### config.mk
export PLATFORM = asap7
export DESIGN_NAME = cc_branch_unit_flat
export DESIGN_NICKNAME = d
export VERILOG_FILES = /design/src/rtl/cc_pkg.sv /design/src/rtl/cc_branch_unit_if.sv /design/src/rtl/cc_stack.sv /design/src/rtl/cc_branch_unit.sv /design/src/flat_wrapper.sv
export SDC_FILE = /design/constraint.sdc
export NUM_CORES = 1
export LEC_CHECK = 0
export BUFFER_PORTS_ARGS = -buffer_cell BUFx2_ASAP7_75t_R
export CAP_MARGIN = 15
export CORE_MARGIN = 1
export CORE_UTILIZATION = 35
export CORNER = WC
export CTS_CLUSTER_SIZE = 25
export DETAILED_ROUTE_END_ITERATION = 10
export GPL_ROUTABILITY_DRIVEN = 1
export SETUP_SLACK_MARGIN = 2.0
export SLEW_MARGIN = 5
export SYNTH_ARGS = -nofsm -noshare
export SYNTH_HDL_FRONTEND = slang
export SYNTH_SLANG_ARGS = --single-unit
### constraint.sdc
# times in ps, capacitances in fF
create_clock -name Clk -period 580 [get_ports Clk]
set_clock_uncertainty 10 [all_clocks]
set_input_delay 29 -clock Clk [delete_from_list [all_inputs] [get_ports Clk]]
set_output_delay 29 -clock Clk [all_outputs]
set_load 5 [all_outputs]
### src/rtl/cc_pkg.sv
// cc_pkg: shared NZP type, condition-code constants and the bus-value classifier
// used by the condition-code / branch-enable unit.
`default_nettype none

package cc_pkg;

    typedef logic [2:0] nzp_t;

    localparam nzp_t NZP_N = 3'b100;
    localparam nzp_t NZP_Z = 3'b010;
    localparam nzp_t NZP_P = 3'b001;

    // Callers pass the sign bit and a zero test, so one function serves any data width.
    function automatic nzp_t classify(input logic sign_bit, input logic is_zero);
        if (sign_bit)
            return NZP_N;
        else if (is_zero)
            return NZP_Z;
        else
            return NZP_P;
    endfunction

endpackage

`default_nettype wire

### src/rtl/cc_branch_unit_if.sv
// cc_branch_unit_if: control inputs and status outputs of the condition-code /
// branch-enable unit, with master (control FSM side) and slave (unit side) views.
`default_nettype none

interface cc_branch_unit_if #(
    parameter int DATA_W      = 16,
    parameter int STACK_DEPTH = 4
);
    import cc_pkg::*;

    localparam int DEPTH_W = $clog2(STACK_DEPTH + 1);

    logic               LD_CC;
    logic               LD_BEN;
    logic [DATA_W-1:0]  cc_data;
    logic [2:0]         IR_11_9;
    logic               cc_push;
    logic               cc_pop;
    logic               err_clr;
    nzp_t               nzp;
    logic               ben_output;
    logic               ben_valid;
    logic [DEPTH_W-1:0] cc_depth;
    logic               stack_full;
    logic               stack_empty;
    logic               ovf_err;
    logic               unf_err;

    modport master (
        output LD_CC, LD_BEN, cc_data, IR_11_9, cc_push, cc_pop, err_clr,
        input  nzp, ben_output, ben_valid, cc_depth, stack_full, stack_empty,
               ovf_err, unf_err
    );

    modport slave (
        input  LD_CC, LD_BEN, cc_data, IR_11_9, cc_push, cc_pop, err_clr,
        output nzp, ben_output, ben_valid, cc_depth, stack_full, stack_empty,
               ovf_err, unf_err
    );

endinterface

`default_nettype wire

### src/rtl/cc_stack.sv
// cc_stack: LIFO of saved NZP codes for interrupt entry / RTI, with depth
// tracking, full/empty status and sticky overflow/underflow flags.
`default_nettype none

module cc_stack
    import cc_pkg::*;
#(
    parameter  int STACK_DEPTH = 4,
    localparam int DEPTH_W     = $clog2(STACK_DEPTH + 1)
) (
    input  wire logic               clk,
    input  wire logic               rst_n,
    input  wire logic               push,
    input  wire logic               pop,
    input  wire logic               err_clr,
    input  wire nzp_t               nzp_in,
    output nzp_t                    top,
    output logic                    pop_valid,
    output logic [DEPTH_W-1:0]      depth,
    output logic                    full,
    output logic                    empty,
    output logic                    ovf_err,
    output logic                    unf_err
);

    localparam int ADDR_W = (STACK_DEPTH > 1) ? $clog2(STACK_DEPTH) : 1;

    nzp_t               slots [STACK_DEPTH];
    logic [DEPTH_W-1:0] depth_q;
    logic [ADDR_W-1:0]  wr_idx;
    logic [ADDR_W-1:0]  rd_idx;
    logic               push_valid;
    logic               ovf_set;
    logic               unf_set;
    logic               ovf_q;
    logic               unf_q;

    assign full       = (depth_q == DEPTH_W'(STACK_DEPTH));
    assign empty      = (depth_q == '0);
    assign wr_idx     = ADDR_W'(depth_q);
    assign rd_idx     = ADDR_W'(depth_q - DEPTH_W'(1));

    // Simultaneous push and pop is treated as a protocol error: neither takes effect.
    assign push_valid = push && !pop && !full;
    assign pop_valid  = pop && !push && !empty;
    assign ovf_set    = push && (pop || full);
    assign unf_set    = pop && !push && empty;

    assign top        = slots[rd_idx];

    // Slot contents carry no reset: they are only read below a valid depth.
    always_ff @(posedge clk) begin
        if (push_valid)
            slots[wr_idx] <= nzp_in;
    end

    always_ff @(posedge clk or negedge rst_n) begin
        if (!rst_n) begin
            depth_q <= '0;
            ovf_q   <= 1'b0;
            unf_q   <= 1'b0;
        end else begin
            if (push_valid)
                depth_q <= depth_q + DEPTH_W'(1);
            else if (pop_valid)
                depth_q <= depth_q - DEPTH_W'(1);

            // A fresh error outranks a clear arriving in the same cycle.
            if (ovf_set)
                ovf_q <= 1'b1;
            else if (err_clr)
                ovf_q <= 1'b0;

            if (unf_set)
                unf_q <= 1'b1;
            else if (err_clr)
                unf_q <= 1'b0;
        end
    end

    assign depth   = depth_q;
    assign ovf_err = ovf_q;
    assign unf_err = unf_q;

endmodule

`default_nettype wire

### src/rtl/cc_branch_unit.sv
// cc_branch_unit: classifies the bus value into NZP, holds the NZP and BEN
// registers, and wraps the NZP save/restore stack used on interrupt entry / RTI.
`default_nettype none

module cc_branch_unit
    import cc_pkg::*;
#(
    parameter int   DATA_W      = 16,
    parameter int   STACK_DEPTH = 4,
    parameter nzp_t RESET_NZP   = 3'b010,
    parameter bit   BEN_BYPASS  = 1'b0
) (
    input  wire logic       Clk,
    input  wire logic       reset_n,
    cc_branch_unit_if.slave bus
);

    localparam int DEPTH_W = $clog2(STACK_DEPTH + 1);

    logic [DATA_W-1:0]  data;
    nzp_t               cc_class;
    nzp_t               nzp_q;
    nzp_t               stack_top;
    nzp_t               ben_src;
    logic               pop_valid;
    logic               ben_q;
    logic               ben_valid_q;
    logic [DEPTH_W-1:0] depth;
    logic               full;
    logic               empty;
    logic               ovf_err;
    logic               unf_err;

    assign data     = bus.cc_data;
    assign cc_class = classify(data[DATA_W-1], data == '0);

    cc_stack #(
        .STACK_DEPTH (STACK_DEPTH)
    ) u_stack (
        .clk       (Clk),
        .rst_n     (reset_n),
        .push      (bus.cc_push),
        .pop       (bus.cc_pop),
        .err_clr   (bus.err_clr),
        .nzp_in    (nzp_q),
        .top       (stack_top),
        .pop_valid (pop_valid),
        .depth     (depth),
        .full      (full),
        .empty     (empty),
        .ovf_err   (ovf_err),
        .unf_err   (unf_err)
    );

    // With bypass, BEN sees the value NZP is about to take, unless a restore overrides it.
    generate
        if (BEN_BYPASS) begin : g_bypass
            assign ben_src = (bus.LD_CC && !pop_valid) ? cc_class : nzp_q;
        end else begin : g_no_bypass
            assign ben_src = nzp_q;
        end
    endgenerate

    always_ff @(posedge Clk or negedge reset_n) begin
        if (!reset_n) begin
            nzp_q       <= RESET_NZP;
            ben_q       <= 1'b0;
            ben_valid_q <= 1'b0;
        end else begin
            if (pop_valid)
                nzp_q <= stack_top;
            else if (bus.LD_CC)
                nzp_q <= cc_class;

            if (bus.LD_BEN)
                ben_q <= |(ben_src & bus.IR_11_9);

            ben_valid_q <= bus.LD_BEN;
        end
    end

    assign bus.nzp         = nzp_q;
    assign bus.ben_output  = ben_q;
    assign bus.ben_valid   = ben_valid_q;
    assign bus.cc_depth    = depth;
    assign bus.stack_full  = full;
    assign bus.stack_empty = empty;
    assign bus.ovf_err     = ovf_err;
    assign bus.unf_err     = unf_err;

endmodule

`default_nettype wire

### src/flat_wrapper.sv
// flat-port wrapper written by rule: the top's interface ports become plain ports
module cc_branch_unit_flat import cc_pkg::*;
#(
    parameter int   DATA_W      = 16,
    parameter int   STACK_DEPTH = 4,
    parameter nzp_t RESET_NZP   = 3'b010,
    parameter bit   BEN_BYPASS  = 1'b0
)
  (Clk, reset_n, bus_LD_CC, bus_LD_BEN, bus_cc_data, bus_IR_11_9, bus_cc_push, bus_cc_pop, bus_err_clr, bus_nzp, bus_ben_output, bus_ben_valid, bus_cc_depth, bus_stack_full, bus_stack_empty, bus_ovf_err, bus_unf_err);
  cc_branch_unit_if #(.DATA_W(DATA_W), .STACK_DEPTH(STACK_DEPTH)) bus_i ();
  input  wire logic Clk;
  input  wire logic reset_n;
  input wire logic [$bits(bus_i.LD_CC)-1:0] bus_LD_CC;
  input wire logic [$bits(bus_i.LD_BEN)-1:0] bus_LD_BEN;
  input wire logic [$bits(bus_i.cc_data)-1:0] bus_cc_data;
  input wire logic [$bits(bus_i.IR_11_9)-1:0] bus_IR_11_9;
  input wire logic [$bits(bus_i.cc_push)-1:0] bus_cc_push;
  input wire logic [$bits(bus_i.cc_pop)-1:0] bus_cc_pop;
  input wire logic [$bits(bus_i.err_clr)-1:0] bus_err_clr;
  output wire logic [$bits(bus_i.nzp)-1:0] bus_nzp;
  output wire logic [$bits(bus_i.ben_output)-1:0] bus_ben_output;
  output wire logic [$bits(bus_i.ben_valid)-1:0] bus_ben_valid;
  output wire logic [$bits(bus_i.cc_depth)-1:0] bus_cc_depth;
  output wire logic [$bits(bus_i.stack_full)-1:0] bus_stack_full;
  output wire logic [$bits(bus_i.stack_empty)-1:0] bus_stack_empty;
  output wire logic [$bits(bus_i.ovf_err)-1:0] bus_ovf_err;
  output wire logic [$bits(bus_i.unf_err)-1:0] bus_unf_err;
  assign bus_i.LD_CC = bus_LD_CC;
  assign bus_i.LD_BEN = bus_LD_BEN;
  assign bus_i.cc_data = bus_cc_data;
  assign bus_i.IR_11_9 = bus_IR_11_9;
  assign bus_i.cc_push = bus_cc_push;
  assign bus_i.cc_pop = bus_cc_pop;
  assign bus_i.err_clr = bus_err_clr;
  assign bus_nzp = bus_i.nzp;
  assign bus_ben_output = bus_i.ben_output;
  assign bus_ben_valid = bus_i.ben_valid;
  assign bus_cc_depth = bus_i.cc_depth;
  assign bus_stack_full = bus_i.stack_full;
  assign bus_stack_empty = bus_i.stack_empty;
  assign bus_ovf_err = bus_i.ovf_err;
  assign bus_unf_err = bus_i.unf_err;
  cc_branch_unit #(.DATA_W(DATA_W), .STACK_DEPTH(STACK_DEPTH), .RESET_NZP(RESET_NZP), .BEN_BYPASS(BEN_BYPASS)) u_core (.Clk(Clk), .reset_n(reset_n), .bus(bus_i));
endmodule
==> flow_metrics.env, run 1 <==
export IMPL_outcome="finished clean"
export IMPL_grt_first_pass_wirelength_microns=612
export IMPL_first_global_vias=1378
export IMPL_ctsResizeCount=0
export IMPL_num_rows=25
export IMPL_htree_levels=1
export IMPL_clkSlewWorstSetupHoldPaths_ps=57
export IMPL_drc=0
export IMPL_syn_to_final_growth_pct=29.4
export IMPL_worst_pin_slew_ps=117
export IMPL_min_period_ps=429
export IMPL_worst_slack_ps=151
export IMPL_finalCritPeriodShare=0.740
export IMPL_seq_area_frac_synth=0.421
export IMPL_cts_made_buffers=3
export IMPL_slew_violations=0
export IMPL_cts_root_buf="BUFx2"
export IMPL_initial_core_util=0.368
export IMPL_yosysTopAreaCell="DFFASRHQNx1"
export IMPL_preCtsSetupSlack_ps=188
export IMPL_netlist_instances=132
export IMPL_max_freq_ghz=2.33
export IMPL_path_class="flop to primary output"
export IMPL_ios=38
export IMPL_clock_latency_ps=70
export IMPL_hold_path_class="input pin to asynchronous set/reset pin"
export IMPL_syn_cell_area_sq_um=17.3
export IMPL_die_w_microns=9.03
export IMPL_fp_dieH_microns=9.03
export IMPL_clock_sinks=22
export IMPL_drt_wl_total_microns=356
export IMPL_r2r_start="u_core.u_stack.depth[0]"
export IMPL_wl_per_cell_microns=1.51
export IMPL_viasPerCell=5.77
export IMPL_antenna_left=0
export IMPL_postCtsSetupBuffers=0
export IMPL_internal_power_uw=103
export IMPL_design_power_total_uw=169
export IMPL_crit_arrival_ps=390
export IMPL_setup_viol=0
export IMPL_cp_max_fo=13
export IMPL_drt_iter0_drc=27
export IMPL_yosys_top_cells_area="DFFASRHQNx1 (22%), DFFHQNx1 (20%), NAND2x1 (8.1%), OA21x2 (7.1%), OA211x2 (5.4%)"
export IMPL_clkPwrFrac=0.113
export IMPL_final_nets=213
export IMPL_synth_cell_types=26
export IMPL_tns_ps=0
export IMPL_rsz0062_at_grt="no"
export IMPL_switching_power_uw=65.8
export IMPL_dpl_hpwl_microns=285
export IMPL_dieArea_sq_um=81.6
export IMPL_p_leak_uw=0.218
export IMPL_dpl_cell_area_sq_um=21.3
export IMPL_cts_tree="done"
export IMPL_grt_start_max_net_pins=14
export IMPL_num_vias=1361
export IMPL_post_route_cell_area_sq_um=22.4
export IMPL_pwr_share_comb=0.461
export IMPL_yosys_register_bits=22
export IMPL_n_antenna_cell=0
export IMPL_grtUsageTotal=0.0598
export IMPL_cp_required_ps=541
export IMPL_ys_warn_count=1
export IMPL_crit_start="u_core.u_stack.depth[1]"
export IMPL_first_pass_iters=3
export IMPL_p_per_area_nw_per_um2=7530
export IMPL_p_sw_frac=0.390
export IMPL_drive_gt1_frac=0.441
export IMPL_cp_end_kind="primary output"
export IMPL_irDropWorstVdd_mv=1.32
export IMPL_critPathLaunchType="flop"
export IMPL_slew_headroom=0.633
export IMPL_synth_top_area_share=0.219
export IMPL_pwr_share_seq=0.426
export IMPL_clock_path_buffers=2
export IMPL_max_cap_viol_count=0
export IMPL_routabilityCongestion=0.513
export IMPL_synth_avg_cell_area_sq_um=0.131
export IMPL_finalHoldViolations=0
export IMPL_portBuffers=37
export IMPL_coreArea_sq_um=47.0
export IMPL_grt_overflow_total=0
[logic make-up (layout without fill, tap and decap cells)]
group / Yosys count / in the layout / share of synthesized area
and+or+nand+nor: 42 / 42 / 0.225
AOI/OAI and AO/OA: 38 / 38 / 0.249
buffers and inverters: 28 / 73 / 0.0934
DFF: 22 / 22 / 0.421
other: 1 / 10 / 0.00253
xor gates and xnor gates: 1 / 1 / 0.00926
[metrics by stage]
step	std cells	hold WS [ps]	util
after floorplan	141	-23.8	-
after global placement	222	27.8	0.453
after detailed placement	222	27.9	0.453
after CTS	236	4.56	0.477
after global routing	236	3.88	0.477
final	236	7.73	0.477
[layout by cell type, fill, tap and decap left out, types with 2 or more instances in the layout]
master | netlist | routed
AND2x2 | 5 | 5
AND3x1 | 6 | 6
AND4x1 | 3 | 3
AO21x1 | 5 | 5
AOI21x1 | 7 | 7
BUFx2 | 5 | 51
DFFASRHQNx1 | 10 | 10
DFFHQNx1 | 12 | 12
INVx1 | 18 | 18
INVx2 | 3 | 3
NAND2x1 | 16 | 16
NOR2x1 | 2 | 2
OA211x2 | 8 | 8
OA21x2 | 12 | 12
OAI21x1 | 2 | 2
OR3x1 | 4 | 4
OR4x1 | 3 | 3
OR5x1 | 2 | 2
TIEHIx1 | 1 | 10
[worst max-delay path: stages (launching register included)]
cell and delay (ps):
DFFASRHQNx1 139, BUFx2 82, AND3x1 52, BUFx2 45
[cell type report]
cell class,count,area (sq um)
fillers,257,24.6
inverters,21,0.962
tie cells,10,0.437
clock buffers,4,0.394
flip-flops and latches,22,7.29
repair buffers,48,3.50
well taps,50,1.46
multi-input cells,81,8.37
[routing by layer]
metal / GRT usage / routed length [microns]
M3: 0.115 / 162
M2: 0.128 / 147
M7: 0 / 0
M5: 0.0202 / 8
M6: 0 / 0
M4: 0.0286 / 38
[worst paths after layout]
check / endpoint / slack (ps) / cells after the start
setup reg to reg: u_core.bus.nzp[0] / 182 / 4
setup / recovery: bus_stack_full / 151 / 3
hold reg to reg: u_core.u_stack.slots[3][2] / 71 / 1
hold / removal: u_core.u_stack.unf_err / 8 / 4
max in group asynchronous: u_core.bus.nzp[1] / 496 / 4
min in group Clk: u_core.bus.nzp[1] / 8 / 4
[cell usage after synthesis (all sizes together)]
cell type	instances
AND2	5
AND3	6
AND4	3
AO21	5
AO222	1
AO32	1
AOI21	7
AOI211	1
AOI221	1
BUF	7
DFFASRHQN	10
DFFHQN	12
INV	21
NAND2	16
NOR2	2
NOR3	1
OA21	12
OA211	8
OAI21	2
OR3	4
OR4	3
OR5	2
TIEHI	1
XNOR2	1
[sequential cells by signal (all words and copies together), names as in the netlist]
name and flops:
u_core.u_stack.slots 12, u_core.bus.nzp 3, u_core.u_stack.depth 3, u_core.bus.ben_output 1, u_core.bus.ben_valid 1, u_core.u_stack.ovf_err 1
u_core.u_stack.unf_err 1
[power groups by stage]
stage	combinational (uW)	sequential, uW	clock [uW]
2_1_floorplan	70.8	68.3	0
3_3_place_gp	75.6	73.6	0
3_5_place_dp	76.4	73.7	0
4_1_cts	78.2	72.2	19.7
5_1_grt	82.1	73.3	20.4
6_report	77.7	71.9	19.1
[timing repair]
action / CTS / global route
hold buffers: 10 / 0
endpoints found under the setup margin: 0 / 0
endpoints found under the hold margin: 16 / 0
Note: power is estimated with default switching activity, not from simulation.
==> run 2, diff against run 1 <==
- clock period: 580 -> 410 ps (I/O delays scaled with it)
==> run 2 against run 1 <==
Net effect:
- combinational power grew 51%
- flip-flop and latch count unchanged
- global-route usage shrank 0.21 points
- final cell count rose by 1.3%
- sequential power up 36%
- sequential share of layout area shrank 0.19 points
- clock power rose by 5%
- critical path type unchanged
==> flow_metrics.env, run 2 (same netlist as run 1, synthesis figures left out) <==
export IMPL_num_rows=25
export IMPL_n_antenna_cell=0
export IMPL_cts_tree="done"
export IMPL_timing_hold_ws_ps=2.33
export IMPL_fillCellCount=250
export IMPL_wl_per_cell_microns=1.48
export IMPL_ctsResizeCount=0
export IMPL_cts_made_buffers=3
export IMPL_grt_start_max_net_pins=20
export IMPL_design_power_total_uw=234
export IMPL_cp_max_fo=19
export IMPL_worst_pin_slew_ps=95.2
export IMPL_max_freq_ghz=2.80
export IMPL_max_cap_viol_count=0
export IMPL_cpPeakStageDelay_ps=109
export IMPL_drt_iter0_drc=10
export IMPL_clock_sinks=22
export IMPL_grt_overflow_total=0
export IMPL_portBuffers=37
export IMPL_hold_path_class="input pin to flop"
export IMPL_first_pass_iters=3
export IMPL_clkSlewWorstSetupHoldPaths_ps=55
export IMPL_ff_latch_area_sq_um=7.29
export IMPL_p_leak_uw=0.219
export IMPL_path_class="flop to primary output"
export IMPL_cp_end_kind="primary output"
export IMPL_grtUsageTotal=0.0577
export IMPL_clock_path_buffers=2
export IMPL_antenna_left=0
export IMPL_final_cell_mix="BUFx2 (54), INVx1 (18), NAND2x1 (16)"
export IMPL_coreArea_sq_um=47.0
export IMPL_cp_required_ps=380
export IMPL_regMostFlops="u_core.u_stack.slots"
export IMPL_htree_levels=1
export IMPL_clock_latency_ps=69
export IMPL_drc=0
export IMPL_p_per_area_nw_per_um2=10400
export IMPL_crit_arrival_ps=327
export IMPL_crit_slowest_cell="DFFASRHQNx1"
export IMPL_viasPerCell=5.59
export IMPL_routabilityCongestion=0.515
export IMPL_dpl_hpwl_microns=287
export IMPL_finalHoldViolations=0
export IMPL_cts_root_buf="BUFx2"
export IMPL_post_route_cell_area_sq_um=22.5
export IMPL_dpl_cell_area_sq_um=21.4
export IMPL_initial_core_util=0.368
export IMPL_syn_to_final_growth_pct=30.1
export IMPL_num_vias=1337
export IMPL_tns_ps=0
export IMPL_drive_gt1_frac=0.450
export IMPL_largest_register_ff_count=12
export IMPL_fp_dieH_microns=9.03
export IMPL_rsz0062_at_grt="no"
export IMPL_critPathLaunchType="flop"
export IMPL_cp_cell_sequence="BUFx3 > INVx2 > BUFx2"
export IMPL_die_w_microns=9.03
export IMPL_slew_violations=0
export IMPL_setup_viol=0
export IMPL_ios=38
export IMPL_min_period_ps=357
export IMPL_final_common_cell="BUFx2"
export IMPL_grt_first_pass_wirelength_microns=588
export IMPL_final_nets=217
export IMPL_min_path_cells=4
export IMPL_postCtsSetupBuffers=0
export IMPL_first_global_vias=1417
export IMPL_drt_wl_total_microns=353
export IMPL_slew_headroom=0.702
export IMPL_dieArea_sq_um=81.6
export IMPL_multi_input_area_sq_um=8.37
export IMPL_rr_worst_depth=4
export IMPL_finalCritPeriodShare=0.872
export IMPL_outcome="finished clean"
export IMPL_irDropWorstVdd_mv=1.95
-- run 2: cell count changes in the layout (fill, tap and decap cells not counted) --
cell	change
BUFx3	+1
BUFx2	+3
BUFx8	-1
-- run 2: layout make-up --
cell class	instances	share of cell area
tie	10	0.0194
tap	50	0.0647
multi-input combinational	81	0.371
sequential	22	0.323
timing repair buffer	52	0.169
clock buffer	3	0.00970
inverter	21	0.0427
-- run 2: what timing repair did --
item	CTS	global route
hold buffers	11	1
endpoints found under the hold margin	16	1
endpoints found under the setup margin	0	0
-- run 2: critical path: cells and delay by family (launching register included) --
family	cells	cell delay [ps]
flip-flops	1	109
buffers and inverters	3	145
-- run 2: worst paths after layout --
| kind | end | slack [ps] | startpoint |
|---|---|---|---|
| worst max-delay path | bus_cc_depth[1] | 53 | u_core.u_stack.depth[1] |
| worst min-delay path | u_core.bus.nzp[1] | 2 | bus_cc_data[9] |
| worst max register to register | u_core.u_stack.slots[2][2] | 56 | u_core.u_stack.depth[1] |
| worst min register to register | u_core.u_stack.slots[3][2] | 70 | u_core.u_stack.slots[3][2] |
| max in group asynchronous | u_core.bus.nzp[1] | 310 | reset_n |
| min in group asynchronous | u_core.u_stack.ovf_err | 23 | reset_n |
-- run 2: power breakdown --
| part | leakage [uW] | internal [uW] | switching [uW] |
|---|---|---|---|
| sequential | 0.0621 | 81.3 | 16.4 |
| clock | 0.00283 | 5.95 | 14.1 |
| combinational | 0.154 | 54.2 | 62.4 |
-- run 2: metrics by stage --
stage,setup slack (ps),cells,util
after floorplan,58.0,141,-
after global placement,67.3,224,0.456
after detailed placement,60.8,224,0.456
after CTS,52.3,238,0.478
after global routing,40.0,239,0.479
final,52.6,239,0.479
-- run 2: routing by layer --
metal,vias to the layer above,routed length [microns],GRT usage
M7,-,0,0
M6,0,0,0
M5,0,9,0.0234
M4,8,50,0.0323
M3,73,162,0.117
M2,702,129,0.109
M1,554,-,-
==> run 3, diff against run 2 <==
- CTS_BUF_LIST: not set -> BUFx8_ASAP7_75t_R
- clock period: 410 -> 420 ps (I/O delays scaled with it)
==> run 3 against run 2 <==
Net effect:
- non-clock buffer count decreased by 4
- critical path depth increased by 1
- total power grew 3.7%
- sequential share of layout area is essentially flat
- worst setup slack gained 13 ps
- critical path type is now flop to flop
==> flow_metrics.env, run 3 (same netlist as run 1, synthesis figures left out) <==
export IMPL_rsz0062_at_grt="no"
export IMPL_dieArea_sq_um=81.6
export IMPL_drt_wl_total_microns=358
export IMPL_cts_root_buf="BUFx8"
export IMPL_drt_iter0_drc=39
export IMPL_cpPeakStageDelay_ps=101
export IMPL_postCtsSetupBuffers=0
export IMPL_num_rows=25
export IMPL_clkSlewWorstSetupHoldPaths_ps=23
export IMPL_cp_max_fo=19
export IMPL_min_path_cells=3
export IMPL_r2r_start="u_core.u_stack.depth[1]"
export IMPL_cp_required_ps=456
export IMPL_whs_endpoint="u_core.bus.ben_valid"
export IMPL_min_delay_start="bus_LD_BEN"
export IMPL_path_class="flop to flop"
export IMPL_slew_violations=0
export IMPL_cts_tree="done"
export IMPL_max_freq_ghz=2.83
export IMPL_hold_buffers=8
export IMPL_rr_worst_depth=4
export IMPL_drive_gt1_frac=0.438
export IMPL_tns_ps=0
export IMPL_min_period_ps=354
export IMPL_outcome="finished clean"
export IMPL_wl_per_cell_microns=1.52
export IMPL_r2r_slack_ps=66
export IMPL_first_pass_iters=3
export IMPL_crit_slowest_cell="DFFASRHQNx1"
export IMPL_crit_arrival_ps=390
export IMPL_multi_input_area_sq_um=8.37
export IMPL_p_leak_uw=0.222
export IMPL_clock_latency_ps=63
export IMPL_syn_to_final_growth_pct=30.2
export IMPL_ctsResizeCount=0
export IMPL_hold_path_class="input pin to flop"
export IMPL_first_global_vias=1372
export IMPL_largest_register_ff_count=12
export IMPL_finalHoldViolations=0
export IMPL_ios=38
export IMPL_max_cap_viol_count=0
export IMPL_cp_cell_sequence="BUFx3 > OR4x1 > NAND2x1 > OA21x2"
export IMPL_coreArea_sq_um=47.0
export IMPL_viasPerCell=5.69
export IMPL_clock_sinks=22
export IMPL_p_per_area_nw_per_um2=10800
export IMPL_clock_path_buffers=2
export IMPL_portBuffers=37
export IMPL_reg2reg_to="u_core.u_stack.slots[2][0]"
export IMPL_num_vias=1338
export IMPL_finalCritPeriodShare=0.843
export IMPL_irDropWorstVdd_mv=1.94
export IMPL_n_antenna_cell=0
export IMPL_design_power_total_uw=243
export IMPL_cts_made_buffers=3
export IMPL_final_cell_mix="BUFx2 (47), INVx1 (18), NAND2x1 (16)"
export IMPL_drc=0
export IMPL_fillCellCount=249
export IMPL_antenna_left=0
export IMPL_htree_levels=1
export IMPL_dpl_hpwl_microns=291
export IMPL_initial_core_util=0.368
export IMPL_regMostFlops="u_core.u_stack.slots"
export IMPL_routabilityCongestion=0.507
export IMPL_grtUsageTotal=0.0608
export IMPL_slew_headroom=0.697
export IMPL_worst_pin_slew_ps=97.0
export IMPL_grt_overflow_total=0
export IMPL_ff_latch_area_sq_um=7.29
export IMPL_fp_dieH_microns=9.03
export IMPL_grt_start_max_net_pins=20
export IMPL_cp_end_kind="flop"
export IMPL_final_nets=213
export IMPL_setup_viol=0
export IMPL_critPathLaunchType="flop"
export IMPL_final_common_cell="BUFx2"
export IMPL_die_w_microns=9.03
export IMPL_grt_first_pass_wirelength_microns=622
## run 3: routing by layer
metal  GRT usage  vias up  routed length, microns  share of wire
M1             -      546                       -              -
M5        0.0191        0                       6          0.017
M7             0        -                       0              0
M6             0        0                       0              0
M4        0.0286        6                      46           0.13
M2         0.125      707                     136           0.38
M3         0.124       79                     167           0.47
## run 3: critical path: cells and delay by family (launching register included)
kind                   cells  cell delay (ps)
AND/OR/NAND/NOR            2              124
buffers and inverters      1               63
flip-flops                 1              101
AO/OA/AOI/OAI              1               35
## run 3: cell type report
class                           instances  share of cell area
Clock buffer                            3              0.0233
Multi-Input combinational cell         81               0.371
Tap cell                               50              0.0646
Sequential cell                        22               0.323
Timing Repair Buffer                   48               0.156
Inverter                               21              0.0427
Tie cell                               10              0.0194
## run 3: where the power goes
group / switching (uW) / internal [uW] / total [uW]
clock network: 14.2 / 19.1 / 33.2
logic: 61.2 / 52.5 / 114
registers: 16.1 / 79.9 / 96.0
total: 91.4 / 151 / 243
## run 3: through the flow
step	hold WS [ps]	std cells	setup WS (ps)	instance area, sq um	util
after floorplan	-31.8	141	68.0	17.7	-
after global placement	19.8	224	77.2	21.4	0.456
after detailed placement	19.9	224	66.7	21.4	0.456
after CTS	1.83	235	68.6	22.6	0.480
after global routing	3.03	235	55.9	22.6	0.480
final	2.42	235	66.1	22.6	0.480
## run 3: how the worst max path moves through the flow
stage	startpoint	endpoint	slack, ps	cells after the start
final	u_core.u_stack.depth[1]	u_core.u_stack.slots[2][0]	66	4
after global routing	u_core.u_stack.depth[1]	u_core.u_stack.slots[2][0]	56	4
after CTS	u_core.u_stack.depth[1]	u_core.u_stack.slots[2][0]	69	4
after detailed placement	u_core.u_stack.depth[1]	u_core.u_stack.slots[2][0]	67	4
after global placement	u_core.u_stack.depth[1]	u_core.u_stack.slots[2][2]	77	4
after floorplan	u_core.u_stack.depth[2]	u_core.u_stack.ovf_err	68	4
